<file path="config.mk">
export PLATFORM = asap7
export DESIGN_NAME = comparator_bist
export DESIGN_NICKNAME = d
export VERILOG_FILES = /design/src/rtl/comparator_bist_pkg.sv /design/src/rtl/comparator_bist_seq.sv /design/src/rtl/comparator_bist.sv
export SDC_FILE = /design/constraint.sdc
export NUM_CORES = 1
export LEC_CHECK = 0
export CAP_MARGIN = 20
export CORE_MARGIN = 1.2
export CORE_UTILIZATION = 25
export CORNER = WC
export CTS_BUF_LIST = BUFx16f_ASAP7_75t_R
export DETAILED_ROUTE_END_ITERATION = 8
export DONT_BUFFER_PORTS = 1
export PLACE_DENSITY = 0.51
export SYNTH_ARGS = -nofsm -noshare
export SYNTH_HDL_FRONTEND = slang
export SYNTH_SLANG_ARGS = --single-unit
</file>
<file path="constraint.sdc">
# times in ps, capacitances in fF
create_clock -name clk -period 933 [get_ports clk]
set_input_delay 0 -clock clk [delete_from_list [all_inputs] [get_ports clk]]
set_output_delay 0 -clock clk [all_outputs]
set_load 1 [all_outputs]
</file>
<file path="src/rtl/comparator_bist_pkg.sv">
// rtl/comparator_bist_pkg.sv - shared FSM state type and golden comparator model for comparator_bist
package comparator_bist_pkg;

    // Run sequencing states of the BIST controller
    typedef enum logic [1:0] {
        IDLE   = 2'd0,
        APPLY  = 2'd1,
        CHECK  = 2'd2,
        FINISH = 2'd3
    } bist_state_t;

    // Widest operand the golden model can evaluate
    localparam int MAX_WIDTH = 16;

    // Expected {gt,eq,lt} for unsigned operands a and b of the given width.
    // Bits above the operand width are masked so callers may zero-extend freely.
    function automatic logic [2:0] expected_flags(
        input logic [MAX_WIDTH-1:0] a,
        input logic [MAX_WIDTH-1:0] b,
        input int                   width
    );
        logic [MAX_WIDTH-1:0] mask;
        logic [MAX_WIDTH-1:0] am;
        logic [MAX_WIDTH-1:0] bm;
        if (width >= MAX_WIDTH) begin
            mask = '1;
        end else begin
            mask = (MAX_WIDTH'(1) << width) - MAX_WIDTH'(1);
        end
        am = a & mask;
        bm = b & mask;
        return {am > bm, am == bm, am < bm};
    endfunction

endpackage

</file>
<file path="src/rtl/comparator_bist_seq.sv">
// rtl/comparator_bist_seq.sv - vector index counter and settle timer for comparator_bist
module comparator_bist_seq
    import comparator_bist_pkg::*;
#(
    parameter int WIDTH         = 2,
    parameter int SETTLE_CYCLES = 1
) (
    input  logic               clk,
    input  logic               rst_n,
    input  logic               load,
    input  logic               count,
    input  logic               step,
    output logic [2*WIDTH-1:0] index,
    output logic               sample,
    output logic               settle_last,
    output logic               last
);

    localparam int IW = 2 * WIDTH;
    // A zero settle time still needs a one-bit timer that simply stays at zero
    localparam int TW = (SETTLE_CYCLES < 1) ? 1 : $clog2(SETTLE_CYCLES + 1);
    localparam logic [TW-1:0] TIMER_LOAD = TW'(SETTLE_CYCLES);

    logic [TW-1:0] timer;

    // Index advances once per vector; the timer counts down the settle cycles of each vector
    always_ff @(posedge clk or negedge rst_n) begin
        if (!rst_n) begin
            index <= '0;
            timer <= '0;
        end else if (load) begin
            index <= '0;
            timer <= TIMER_LOAD;
        end else if (step) begin
            index <= index + IW'(1);
            timer <= TIMER_LOAD;
        end else if (count && (timer != '0)) begin
            timer <= timer - TW'(1);
        end
    end

    // Timer at zero means the operands have settled and flags may be sampled
    always_comb begin
        sample      = (timer == '0);
        settle_last = (timer == TW'(1));
        last        = &index;
    end

endmodule

</file>
<file path="src/rtl/comparator_bist.sv">
// rtl/comparator_bist.sv - exhaustive BIST driver and checker for a magnitude comparator
module comparator_bist
    import comparator_bist_pkg::*;
#(
    parameter int WIDTH         = 2,
    parameter int SETTLE_CYCLES = 1
) (
    input  logic               clk,
    input  logic               rst_n,
    input  logic               start,
    output logic               busy,
    output logic               done,
    output logic               pass,
    output logic [2*WIDTH:0]   err_count,
    output logic               first_fail_valid,
    output logic [2*WIDTH-1:0] first_fail_vec,
    output logic [WIDTH-1:0]   dut_a,
    output logic [WIDTH-1:0]   dut_b,
    input  logic               dut_gt,
    input  logic               dut_eq,
    input  logic               dut_lt
);

    localparam int IW    = 2 * WIDTH;
    localparam int EW    = 2 * WIDTH + 1;
    // With no settle time every vector is sampled in the cycle it is applied
    localparam bist_state_t VEC_ENTRY = (SETTLE_CYCLES == 0) ? CHECK : APPLY;

    bist_state_t   state;
    bist_state_t   state_next;
    logic          seq_load;
    logic          seq_count;
    logic          seq_step;
    logic [IW-1:0] index;
    logic          sample;
    logic          settle_last;
    logic          last;
    logic          check_en;
    logic [2:0]    exp_flags;
    logic          mismatch;

    comparator_bist_seq #(
        .WIDTH         (WIDTH),
        .SETTLE_CYCLES (SETTLE_CYCLES)
    ) u_seq (
        .clk         (clk),
        .rst_n       (rst_n),
        .load        (seq_load),
        .count       (seq_count),
        .step        (seq_step),
        .index       (index),
        .sample      (sample),
        .settle_last (settle_last),
        .last        (last)
    );

    // State register
    always_ff @(posedge clk or negedge rst_n) begin
        if (!rst_n) begin
            state <= IDLE;
        end else begin
            state <= state_next;
        end
    end

    // Next-state and sequencer controls; start is only honoured in IDLE
    always_comb begin
        state_next = state;
        seq_load   = 1'b0;
        seq_count  = 1'b0;
        seq_step   = 1'b0;
        case (state)
            IDLE: begin
                if (start) begin
                    seq_load   = 1'b1;
                    state_next = VEC_ENTRY;
                end
            end
            APPLY: begin
                seq_count = 1'b1;
                if (settle_last) begin
                    state_next = CHECK;
                end
            end
            CHECK: begin
                if (last) begin
                    state_next = FINISH;
                end else begin
                    seq_step   = 1'b1;
                    state_next = VEC_ENTRY;
                end
            end
            FINISH: begin
                state_next = IDLE;
            end
            default: begin
                state_next = IDLE;
            end
        endcase
    end

    // Operands come straight from the registered index; flags are checked against the golden model
    always_comb begin
        dut_a     = index[IW-1:WIDTH];
        dut_b     = index[WIDTH-1:0];
        busy      = (state == APPLY) || (state == CHECK);
        done      = (state == FINISH);
        check_en  = (state == CHECK) && sample;
        exp_flags = expected_flags(MAX_WIDTH'(dut_a), MAX_WIDTH'(dut_b), WIDTH);
        mismatch  = ({dut_gt, dut_eq, dut_lt} != exp_flags);
    end

    // Result registers: cleared on an accepted start, updated once per checked vector
    always_ff @(posedge clk or negedge rst_n) begin
        if (!rst_n) begin
            pass             <= 1'b0;
            err_count        <= '0;
            first_fail_valid <= 1'b0;
            first_fail_vec   <= '0;
        end else if ((state == IDLE) && start) begin
            pass             <= 1'b0;
            err_count        <= '0;
            first_fail_valid <= 1'b0;
            first_fail_vec   <= '0;
        end else if (check_en) begin
            if (mismatch) begin
                err_count <= err_count + EW'(1);
                if (!first_fail_valid) begin
                    first_fail_valid <= 1'b1;
                    first_fail_vec   <= index;
                end
            end
            // Pass must account for the error, if any, of this final vector
            if (last) begin
                pass <= (err_count == '0) && !mismatch;
            end
        end
    end

endmodule

</file>
After elaboration in Yosys (flattened, before gate mapping)
Cells that the tools add are included.
{ "totals": {"register_bits": 18, "in_bits": 6, "out_inout_bits": 17, "elab_cells": 66} }
{ "classes": {"add_sub_neg": 3, "n_lt_le_gt_ge": 2, "n_eq_ne": 8, "muxes": 27, "bitwise_logic": 1, "reduce_logical": 18} }
{ "ops": {"columns": ["op", "n"], "rows": [
  ["$mux W4", 6],
  ["$mux W5", 3],
  ["$mux W1", 14],
  ["$pmux W2 S4", 1],
  ["$reduce_bool A2 Y1", 4],
  ["$mux W2", 3],
  ["$reduce_and A2 Y1", 3],
  ["$add A5 B1 Y5 const B", 1],
  ["$logic_not A5 Y1", 1],
  ["$add A4 B1 Y4 const B", 1],
  ["$eq A2 B2 Y1 const B", 2],
  ["$logic_and A1 B1 Y1", 4],
  ["$ne A2 B1 Y1 const B", 2],
  ["$reduce_and A4 Y1", 1],
  ["$ne A3 B3 Y1", 1],
  ["$reduce_and A3 Y1", 1],
  ["$reduce_bool A3 Y1", 1],
  ["$eq A2 B1 Y1 const B", 1],
  ["$eq A2 B2 Y1", 1],
  ["$gt A2 B2 Y1", 1],
  ["$logic_not A2 Y1", 1],
  ["$lt A2 B2 Y1", 1],
  ["$ne A2 B2 Y1 const B", 1],
  ["$logic_not A1 Y1", 1],
  ["other kinds (3)", 3]
]} }

Longest topological paths before layout
Gate-level depths: netlist of the first run.
{ "depth": {"word_depth": 7, "mapped_depth": 8, "ltp_nobuf": 6} }

Cells and area by module
From an unflattened synthesis of the first run, not the netlist that was laid out.
{ "hier_totals": {"cells_unflattened": 119, "hier_area_um2": 15.936} }
{ "modules_own_cells": {"columns": ["mod", "instances", "cells_each", "area_each_um2", "seq_area_each_um2"], "rows": [
  ["comparator_bist", 1, 90, 12.058, 4.928],
  ["comparator_bist_seq", 1, 29, 3.878, 1.895]
]} }

Worst setup path before layout of the first run
Ideal clock, no wire load.
{ "synth_timing": {"path_type": "register to register", "startpoint": "register u_seq.index[3]", "endpoint": "register err_count[2]", "setup_time_ps": 33.0, "t_arrival_ps": 426.2, "required_time_ps": 900.0, "slack_ps": 473.9, "path_stages_with_launch": 8, "n_path_buf": 2, "synth_period_minus_slack_ps": 459.1, "path_cell_list": "DFFASRHQNx1 > BUFx12f > XOR2x2 > OR4x1 > AOI211x1 > OA33x2 > AO32x1 > BUFx3"} }
{ "synth_between": {"elab_chain_len": 4, "word_cells_on_any_way": 6, "cone_classes": "2 x order compare; 2 x eq/ne; 2 x reduce/logical"} }
{ "synth_lines": {"columns": ["item", "line", "text"], "rows": [
  ["start: declaration", "comparator_bist_seq.sv:13", "output logic [2*WIDTH-1:0] index,"],
  ["start signal: assignment", "comparator_bist_seq.sv:35", "index <= index + IW'(1);"],
  ["$lt A2 B2 Y1 (tied with other cells)", "comparator_bist_pkg.sv:32", "return {am > bm, am == bm, am < bm};"],
  ["$ne A3 B3 Y1 *", "comparator_bist.sv:110", "mismatch = ({dut_gt, dut_eq, dut_lt} != exp_flags);"],
  ["$reduce_bool A2 Y1 (no line) *", null, null],
  ["$reduce_and A2 Y1 (no line) *", null, null],
  ["end signal: assignment", "comparator_bist.sv:127", "err_count <= err_count + EW'(1);"],
  ["end: declaration", "comparator_bist.sv:14", "output logic [2*WIDTH:0] err_count,"]
]} }
Mark *: on every way between the ends. The rest lies on a longest branch, timed or not.
A chain may end at the register's enable or synchronous reset.

Worst setup path after layout of the first run
{ "layout_timing": {"startpoint": "register u_seq.index[3]", "endpoint": "register first_fail_vec[1]"} }
{ "layout_between": {"elab_chain_len": 4, "word_cells_on_any_way": 6, "cone_classes": "2 x order compare; 2 x eq/ne; 2 x reduce/logical"} }
{ "layout_lines": {"columns": ["item", "line", "text"], "rows": [
  ["$lt A2 B2 Y1 (tied with other cells)", "comparator_bist_pkg.sv:32", null],
  ["$ne A3 B3 Y1 *", "comparator_bist.sv:110", null],
  ["$reduce_bool A2 Y1 (no line) *", null, null],
  ["$reduce_and A3 Y1 (no line) *", null, null],
  ["end signal: assignment", "comparator_bist.sv:130", "first_fail_vec <= index;"],
  ["end: declaration", "comparator_bist.sv:16", "output logic [2*WIDTH-1:0] first_fail_vec,"]
]} }
Marks and branches as above.

==> key figures, run 1 <==
Outcome
  – Status: complete, no violations

Synth
  – Ys async rst share: 1.000
  – Avg Inst Size Synth: around 0.15 um2
  – Syn Std Cell Area: roughly 17 um2
  – Gate Count Post-Synth: roughly 110
  – Synth cell types: 36
  – Synth warn: 1
  – Main synth FF type: DFFASRHQNx1
  – Register area share after synthesis: 0.4109
  – FF+latch count, synth: 18

Power and ir drop
  – Psw: between 0.000008 and 0.000009 W
  – Switching share of total power: 0.2159
  – Worst VDD drop: approximately 0.67 mV
  – Pwr Density: around 2000 nW/um2
  – Logic pwr share: 0.048
  – Clock power share: 0.629
  – Int Power: ~0.00003 W
  – Leakage: 200.4 nW
  – Seq pwr share: 0.323

Clocking
  – CTS tree: built
  – Cts hold-fix bufs: 4
  – CTS Buffer Depth: 2
  – Num Clock Sinks: 18
  – Resized Gates After CTS: 0
  – Cts bufs inserted: 3
  – Post-CTS Setup Bufs: 0
  – Clock latency on the worst-skew pair: between 40 and 50 ps
  – Root buffer cell: BUFx16f
  – H-tree depth: 1
  – Clock slew at reported path FFs: ~14 ps

GRT
  – Pin count of the biggest net entering global routing: 19
  – Grt total ovfl: 0
  – Number of global-route vias before repair: around 1100
  – GR Util All Layers: 0.03953
  – First-pass GRT wire length: 552 um

Place
  – Final Wtd Congestion: a little over 0.5
  – Worst slack, placed: 414.2 ps
  – IO Port Bufs: 0
  – Post-DP HPWL: about 280 um

Timing
  – Slew at the pin closest to its max-slew limit: 180.0 ps
  – Clk_skew: approximately 1.6 ps
  – Slew HR: 0.4376
  – Final setup violation count: 0
  – RSZ-0062 raised after global routing: false
  – Max Slew Vio Count: 0
  – FMAX: about 1900 MHz
  – Fin worst setup slack: 414.7 ps
  – Final Hold Fails: 0
  – Fin crit share: 0.5556
  – Final min period: between 500 and 600 ps
  – Setup TNS: 0 ps

Detailed routing
  – Initial DRT Pass Iterations: 3
  – Post-detailed-route count of antenna-violating nets: 0
  – 1st-iter DRT viols: 75
  – DR vias: between 1000 and 1500
  – DRC viols: 0
  – Routed WL per cell: ~1.8 um
  – Avg Vias per Cell: a little over 6
  – Post-Route WL: 348 um

Floorplan
  – Core Rows: 29
  – DIE HEIGHT: between 10 and 15 um
  – I/O pins: 23
  – Die area: approximately 110 um2
  – Initial Util: 0.2618
  – Core area: between 60 and 70 um2
  – Die X: approximately 11 um

Critical path
  – Critical path arrival: between 500 and 600 ps
  – Crit path kind: reg2reg
  – CP peak stage delay: 157 ps
  – Largest fanout on the critical path: 9
  – Required @ worst endpoint: ~950 ps
  – CP cell instances: INVx6, AO211x2, AO221x2, AOI211x1, OR3x2, OAI22x1
  – Worst r2r path cells: 6
  – CP Launch Type: flip-flop
  – Worst setup EP type: flip-flop
  – Slowest cell on crit path: DFFASRHQNx1

Finish
  – Share of layout cells above drive strength 1: 0.2443
  – Commonest non-fill, non-tap cells in the layout: INVx1 (18), DFFASRHQNx1 (18), TIEHIx1 (18), OR3x1 (6), AO21x1 (6)
  – # diodes: 0
  – Layout Nets: between 100 and 150
  – Area Growth Syn to Fin: 16.24%

Job
  – Max-cap viol count: 0

Hold path
  – Hold path cells: 2
  – Hold Path Class: in2reg
==> cell usage after synthesis (3+ instances only) <==
master,number,area (um2)
DFFASRHQNx1,18,6.823
OR3x1,6,0.5249
INVx1,18,0.7873
AOI21x1,5,0.5832
OA33x2,3,0.4374
AO211x2,3,0.6998
OAI21x1,3,0.3499
OAI22x1,5,0.7290
AND3x1,4,0.3499
NAND2x1,4,0.3499
AO21x1,6,0.5249
NOR2x1,3,0.2624
AND4x1,4,0.4082
==> layer usage <==
layer | wire (um) | GRT usage
M7 | 0 | 0
M4 | 48 | 0.02832
M6 | 0 | 0
M3 | 162 | 0.07240
M5 | 5 | 0.007907
M2 | 131 | 0.08519
==> cell families (layout without fill, tap and decap cells) <==
group           after synthesis  in the layout  share of synthesized area
compound gates               34             34                     0.2713
xor+xnor                      3              3                    0.02897
buf+inv                      29             30                     0.1308
other cells                   1             18                   0.002634
simple gates                 28             28                     0.1554
flops                        18             18                     0.4109
==> per-stage QoR <==
stage	hold WS (ps)	power [W]	utilization	cell area, um2	std cells
after floorplan	-28.25	0.00001420	-	17.35	130
after global placement	-27.43	0.00001425	0.2837	17.99	181
after detailed placement	-27.52	0.00001428	0.2837	17.99	181
after CTS	0.09486	0.00003977	0.3044	19.30	189
after global routing	1.516	0.00004045	0.3044	19.30	189
final	0.3488	0.00003944	0.3044	19.30	189
==> final timing paths <==
check	startpoint	to	slack, ps
max	u_seq.index[3]	first_fail_vec[1]	415
min	start	first_fail_vec[3]	0.3
max reg2reg	u_seq.index[3]	first_fail_vec[1]	415
min reg2reg	first_fail_vec[1]	first_fail_vec[1]	85
max in group asynchronous	rst_n	u_seq.index[3]	890
min in group asynchronous	rst_n	err_count[4]	14
==> critical path: cells and delay by family (launching register included) <==
kind | cells | cell delay (ps)
AO/OA/AOI/OAI | 4 | 202
flip-flops | 1 | 157
AND/OR/NAND/NOR | 1 | 92
buffers and inverters | 1 | 28
==> power groups by stage <==
stage          clock network [W]  registers [W]   logic (W)
2_1_floorplan                  0      0.0000129  0.00000125
5_1_grt                0.0000256      0.0000127  0.00000207
4_1_cts                0.0000251      0.0000127  0.00000190
3_3_place_gp                   0      0.0000129  0.00000131
3_5_place_dp                   0      0.0000130  0.00000133
6_report               0.0000248      0.0000127  0.00000191
==> sequential cells by signal, indices dropped and copies added (netlist names) <==
| register | count |
|---|---|
| pass | 1 |
| u_seq.settle_last | 1 |
| state | 2 |
| u_seq.index | 4 |
| first_fail_vec | 4 |
| first_fail_valid | 1 |
| err_count | 5 |
==> layout make-up <==
class | instances | area, um2
Fill cell | 303 | 44.12
Multi-Input combinational cell | 65 | 7.567
Sequential cell | 18 | 6.823
Tap cell | 58 | 1.691
Inverter | 22 | 1.123
Clock buffer | 3 | 0.9623
Tie cell | 18 | 0.7873
Timing Repair Buffer | 4 | 0.2916
Clock inverter | 1 | 0.05832
Power figures use the tool's default switching activity.
==> run 2: changes to the inputs <==
--- a/config.mk
+++ b/config.mk
@@ -12,7 +12,7 @@
 export CTS_BUF_LIST = BUFx16f_ASAP7_75t_R
 export DETAILED_ROUTE_END_ITERATION = 8
 export DONT_BUFFER_PORTS = 1
-export PLACE_DENSITY = 0.51
+export PLACE_DENSITY = 0.52
 export SYNTH_ARGS = -nofsm -noshare
 export SYNTH_HDL_FRONTEND = slang
 export SYNTH_SLANG_ARGS = --single-unit
==> constraint.sdc (replaced) <==
# times in ps, capacitances in fF
create_clock -name clk -period 420 [get_ports clk]
set_input_delay 0 -clock clk [delete_from_list [all_inputs] [get_ports clk]]
set_output_delay 0 -clock clk [all_outputs]
set_load 1 [all_outputs]
==> run 2 against run 1 <==
Against the previous run: the run now ends with setup timing unresolved; sequential power is 120% higher; fmax is 15% higher; setup slack worse by 450 ps; global-route usage is 0.065 points higher; sequential share of layout area is 3.0 points lower; hold slack better by 1.4 ps; count of clock-buffer cells in the layout stayed put; flip-flop and latch count stayed put; power is 120% higher; first-iteration DRC count is 73% lower; wire length is 3.7% higher; critical path type unchanged.
==> key figures, run 2 (synthesized netlist as in run 1, its figures left out) <==
Critical path
  – Critical path arrival: about 470 ps
  – Largest fanout on the critical path: 6
  – Crit path kind: reg2reg
  – Worst setup EP type: flip-flop
  – CP Launch Type: flip-flop
  – R2r setup slk: -31 ps
  – Worst r2r path cells: 6
  – Worst r2r src: u_seq.index[1]
  – Required @ worst endpoint: between 400 and 500 ps
  – Crit. Startpoint: u_seq.index[1]

Timing
  – Slew HR: 0.6179
  – Final min period: about 450 ps
  – Max Slew Vio Count: 0
  – Final Hold Fails: 0
  – Fin crit share: 1.074
  – Slew at the pin closest to its max-slew limit: 122.3 ps
  – Clk_skew: between 1.5 and 2 ps
  – Fin worst setup slack: -30.98 ps
  – RSZ-0062 raised after global routing: true
  – Final setup violation count: 11
  – FMAX: ~2200 MHz
  – Setup TNS: -263.0 ps

Detailed routing
  – Post-detailed-route count of antenna-violating nets: 0
  – Post-Route WL: roughly 360 um
  – DR vias: 1236
  – DRC viols: 0
  – Initial DRT Pass Iterations: 3
  – Routed WL per cell: 1.711 um
  – 1st-iter DRT viols: 20
  – Avg Vias per Cell: 5.858

Floorplan
  – Die area: 111.3 um2
  – Die X: between 10 and 15 um
  – Core Rows: 29
  – Initial Util: 0.2618
  – Core area: between 60 and 70 um2
  – DIE HEIGHT: 10.55 um
  – I/O pins: 23

GRT
  – First-pass GRT wire length: a little under 600 um
  – GR Util All Layers: 0.04018
  – Pin count of the biggest net entering global routing: 19
  – Number of global-route vias before repair: approximately 1200
  – Grt total ovfl: 0

Hold path
  – Hold Path Class: in2reg
  – HP Start: start
  – Hold path cells: 2

Finish
  – Most common cell after layout, fill and taps aside: BUFx2
  – Layout Nets: 160
  – Area of the multi-input gates: 7.567 um2
  – Top flop regs: err_count (5), first_fail_vec (4), u_seq.index (4)
  – Max reg flops: 5
  – Final non-filler cell area: 21.13 um2
  – Top reg by flops: err_count
  – Core Util, Final: 0.3331
  – Register area: 6.823 um2
  – Commonest non-fill, non-tap cells in the layout: BUFx2 (20), DFFASRHQNx1 (18), TIEHIx1 (18), INVx1 (17)
  – Share of layout cells above drive strength 1: 0.3595
  – Area Growth Syn to Fin: 27.21%
  – Fillers: between 300 and 400
  – # diodes: 0

Clocking
  – Cts bufs inserted: 3
  – Root buffer cell: BUFx16f
  – CTS Buffer Depth: 2
  – H-tree depth: 1
  – Num Clock Sinks: 18
  – CTS tree: built
  – Clock slew at reported path FFs: 14 ps
  – Clock latency on the worst-skew pair: between 40 and 50 ps

Power and ir drop
  – Worst VDD drop: around 1.5 mV
  – Total chip power: slightly below 0.00009 W
  – Pwr Density: about 4200 nW/um2
  – Leakage: about 250 nW

Outcome
  – Failing checks: setup timing
  – Status: complete, but fails checks

Job
  – Max-cap viol count: 0

Place
  – Worst slack, placed: -40.94 ps
  – Area post-placement: 19.54 um2
  – Post-DP HPWL: between 200 and 300 um
  – Final Wtd Congestion: 0.5127
  – IO Port Bufs: 0
-- run 2: cell types whose count changed in the layout (fill, tap and decap cells not counted), sizes merged --
cell	before	now
BUF	7	29
-- run 2: worst paths after layout --
| check | endpoint |
|---|---|
| setup / recovery | err_count[2] |
| hold / removal | first_fail_vec[2] |
| setup reg to reg | err_count[2] |
| hold reg to reg | first_fail_vec[0] |
| max in group asynchronous | u_seq.index[1] |
| min in group asynchronous | err_count[1] |
-- run 2: cell type report --
type,count,share of cell area
Tap cell,58,0.08006
Tie cell,18,0.03727
Inverter,22,0.05383
Clock inverter,1,0.002761
Multi-Input combinational cell,65,0.3582
Clock buffer,3,0.04555
Sequential cell,18,0.3230
Timing Repair Buffer,26,0.09938
-- run 2: through the flow --
step / std cells / hold WS [ps]
final: 211 / 1.772
after global routing: 211 / 3.975
after detailed placement: 200 / -27.52
after CTS: 211 / 2.213
after global placement: 200 / -27.52
after floorplan: 130 / -28.25
-- run 2: worst max-delay path, cell delays in order, from the launching register on --
cell	delay (ps)
DFFASRHQNx1	113
BUFx3	46
XOR2x2	40
OR4x1	67
AOI211x1	56
OA33x2	60
AO32x1	35
-- run 2: power breakdown --
part           switching, W   total [W]  internal (W)
registers      0.0000000930   0.0000282     0.0000281
clock network     0.0000159   0.0000550     0.0000391
logic            0.00000294  0.00000461    0.00000148
total             0.0000189   0.0000878     0.0000687
-- run 2: routing by layer --
layer / share of wire / wire, um / GRT usage / up-vias
M1: - / - / - / 458
M2: 0.39 / 142 / 0.09052 / 698
M3: 0.48 / 173 / 0.07937 / 69
M4: 0.11 / 39 / 0.01852 / 11
M5: 0.017 / 6 / 0.006401 / 0
M6: 0 / 0 / 0 / 0
M7: 0 / 0 / 0 / -
-- run 2: what timing repair did --
| action | 4_1_cts | 5_1_grt |
|---|---|---|
| resized for setup | 3 | 1 |
| gates cloned | 0 | 0 |
| setup buffers | 3 | 1 |
| setup endpoints to repair | 10 | 11 |
| pin swaps | 5 | 10 |
| hold buffers | 4 | 0 |
| endpoints found under the hold margin | 19 | 0 |
==> run 3: changes to the inputs <==
--- a/config.mk
+++ b/config.mk
@@ -6,13 +6,14 @@
 export NUM_CORES = 1
 export LEC_CHECK = 0
 export CAP_MARGIN = 20
-export CORE_MARGIN = 1.2
+export CORE_MARGIN = 1
 export CORE_UTILIZATION = 25
 export CORNER = WC
 export CTS_BUF_LIST = BUFx16f_ASAP7_75t_R
 export DETAILED_ROUTE_END_ITERATION = 8
 export DONT_BUFFER_PORTS = 1
 export PLACE_DENSITY = 0.52
+export SLEW_MARGIN = 20
 export SYNTH_ARGS = -nofsm -noshare
 export SYNTH_HDL_FRONTEND = slang
 export SYNTH_SLANG_ARGS = --single-unit
==> run 3 against run 2 <==
Against the previous run: the flow still finishes with violations (setup timing); highest routed layer unchanged; fmax rose by 0.40%; global-route usage grew 0.47 points; die area fell by 7.4%; clock power is 1% higher; hold slack worse by 1.0 ps; sequential power barely moved; final area rose by 0.35%; power is 0.72% higher; non-clock buffer count up 1.
==> key figures, run 3 (synthesized netlist as in run 1, its figures left out) <==
Outcome
  – Status: complete, but fails checks
  – Failing checks: setup timing

Finish
  – Area Growth Syn to Fin: 27.65%
  – Share of layout cells above drive strength 1: 0.3636
  – Top flop regs: err_count (5), first_fail_vec (4), u_seq.index (4)
  – # diodes: 0
  – Register area: ~6.8 um2
  – Area of the multi-input gates: around 7.6 um2
  – Max reg flops: 5
  – Commonest non-fill, non-tap cells in the layout: BUFx2 (21), DFFASRHQNx1 (18), TIEHIx1 (18), INVx1 (17)
  – Fillers: ~300
  – Final non-filler cell area: approximately 21 um2
  – Most common cell after layout, fill and taps aside: BUFx2
  – Layout Nets: 161
  – Top reg by flops: err_count

Clocking
  – CTS tree: built
  – Clock latency on the worst-skew pair: between 50 and 60 ps
  – Cts bufs inserted: 3
  – H-tree depth: 1
  – Clock slew at reported path FFs: roughly 14 ps
  – CTS Buffer Depth: 2
  – Root buffer cell: BUFx16f
  – Num Clock Sinks: 18

GRT
  – First-pass GRT wire length: 575 um
  – Number of global-route vias before repair: roughly 1200
  – GR Util All Layers: 0.04484
  – Pin count of the biggest net entering global routing: 19
  – Grt total ovfl: 0

Detailed routing
  – Initial DRT Pass Iterations: 5
  – Routed WL per cell: approximately 1.7 um
  – Post-Route WL: around 350 um
  – DR vias: about 1200
  – DRC viols: 0
  – M4 wire len: ~43 um
  – Avg Vias per Cell: between 5 and 6
  – Post-detailed-route count of antenna-violating nets: 0
  – DRT M2 WL: about 140 um
  – Highest routed layer: M5
  – M3 routed WL: roughly 170 um
  – 1st-iter DRT viols: 23

Timing
  – Fin crit share: 1.069
  – FMAX: 2226 MHz
  – Setup TNS: -230.6 ps
  – Max Slew Vio Count: 0
  – RSZ-0062 raised after global routing: true
  – Final min period: roughly 450 ps
  – Slew HR: 0.6139
  – Final Hold Fails: 0
  – Slew at the pin closest to its max-slew limit: about 120 ps
  – Clk_skew: about 2.0 ps
  – Final setup violation count: 11
  – Fin worst setup slack: -29.16 ps

Power and ir drop
  – Logic pwr share: 0.052
  – Seq pwr share: 0.319
  – Switching share of total power: 0.2209
  – Int Power: approximately 0.000069 W
  – Worst VDD drop: approximately 1.5 mV
  – Psw: 0.00001954 W
  – Leakage: 254.2 nW
  – Pwr Density: about 4200 nW/um2
  – Clock power share: 0.629

Floorplan
  – DIE HEIGHT: 10.15 um
  – Core area: around 63 um2
  – Initial Util: 0.2618
  – Die X: a little over 10 um
  – Die area: between 100 and 150 um2
  – Core Rows: 29
  – I/O pins: 23

Critical path
  – Crit path kind: reg2reg
  – CP bufs+invs: 2
  – CP peak stage delay: 114 ps
  – CP Launch Type: flip-flop
  – Critical path arrival: around 470 ps
  – Slowest cell on crit path: DFFASRHQNx1
  – CP cell instances: BUFx3, XOR2x2, OR4x1, AOI211x1, BUFx3, OR3x1, AOI21x1
  – Cell family with most CP delay: flip-flops
  – CP dominant cell by count: BUFx3
  – Worst r2r path cells: 7
  – Required @ worst endpoint: between 400 and 500 ps
  – Largest fanout on the critical path: 6
  – Worst setup EP type: flip-flop
  – Levels on crit path: 7

Place
  – Worst slack, placed: -40.92 ps
  – Final Wtd Congestion: 0.5042
  – IO Port Bufs: 0
  – Area post-placement: 19.61 um2
  – Post-DP HPWL: between 200 and 300 um

Hold path
  – Hold path cells: 2
  – Hold Path Class: in2reg

Job
  – Max-cap viol count: 0
[run 3: cell count changes in the layout (fill, tap and decap cells not counted)]
| cell | delta |
|---|---|
| BUFx2 | +1 |
[run 3: what timing repair did]
item	CTS	global route
endpoints found under the setup margin	10	12
gates resized for setup	3	1
hold buffers	4	0
hold endpoints to repair	19	0
pin swaps	2	9
setup buffers	3	1
[run 3: path summary, 6_finish.rpt]
check / startpoint / slack (ps) / end
setup / recovery: u_seq.index[1] / -29 / err_count[4]
hold / removal: start / 0.7 / first_fail_vec[2]
setup reg to reg: u_seq.index[1] / -29 / err_count[4]
hold reg to reg: first_fail_vec[2] / 85 / first_fail_vec[2]
max in group asynchronous: rst_n / 377 / first_fail_valid
min in group asynchronous: rst_n / 14 / err_count[0]
[run 3: metal layers]
metal  vias up  global-route usage
M4          12             0.02271
M6           0                   0
M1         460                   -
M3          63             0.08452
M2         676              0.1013
M5           0             0.01057
M7           -                   0
[run 3: power groups by stage]
| stage | Combinational (W) | Clock, W | Sequential [W] |
|---|---|---|---|
| final | 0.00000462 | 0.0000556 | 0.0000282 |
| after global routing | 0.00000496 | 0.0000574 | 0.0000282 |
| after CTS | 0.00000462 | 0.0000558 | 0.0000282 |
| after detailed placement | 0.00000324 | 0 | 0.0000287 |
| after global placement | 0.00000322 | 0 | 0.0000287 |
| after floorplan | 0.00000258 | 0 | 0.0000287 |
[run 3: worst register-to-register path, stage delays in order (launching register included)]
cell	delay, ps
DFFASRHQNx1	114
BUFx3	46
XOR2x2	49
OR4x1	32
AOI211x1	56
BUFx3	53
OR3x1	49
AOI21x1	19
[run 3: layout make-up]
class                           count  area share
Tie cell                           18     0.03714
Tap cell                           58     0.07978
Multi-Input combinational cell     65      0.3569
Clock inverter                      1    0.002751
Timing Repair Buffer               27      0.1025
Sequential cell                    18      0.3219
Inverter                           22     0.05365
Clock buffer                        3     0.04539
[run 3: per-stage QoR]
stage	std cells	utilization	hold slack (ps)	power, W
3_5_place_dp	201	0.3092	-27.61	0.00003195
5_1_grt	212	0.3343	0.2766	0.00009062
6_report	212	0.3343	0.7243	0.00008848
4_1_cts	212	0.3340	1.456	0.00008869
2_1_floorplan	130	-	-28.25	0.00003127
3_3_place_gp	201	0.3092	-27.58	0.00003194
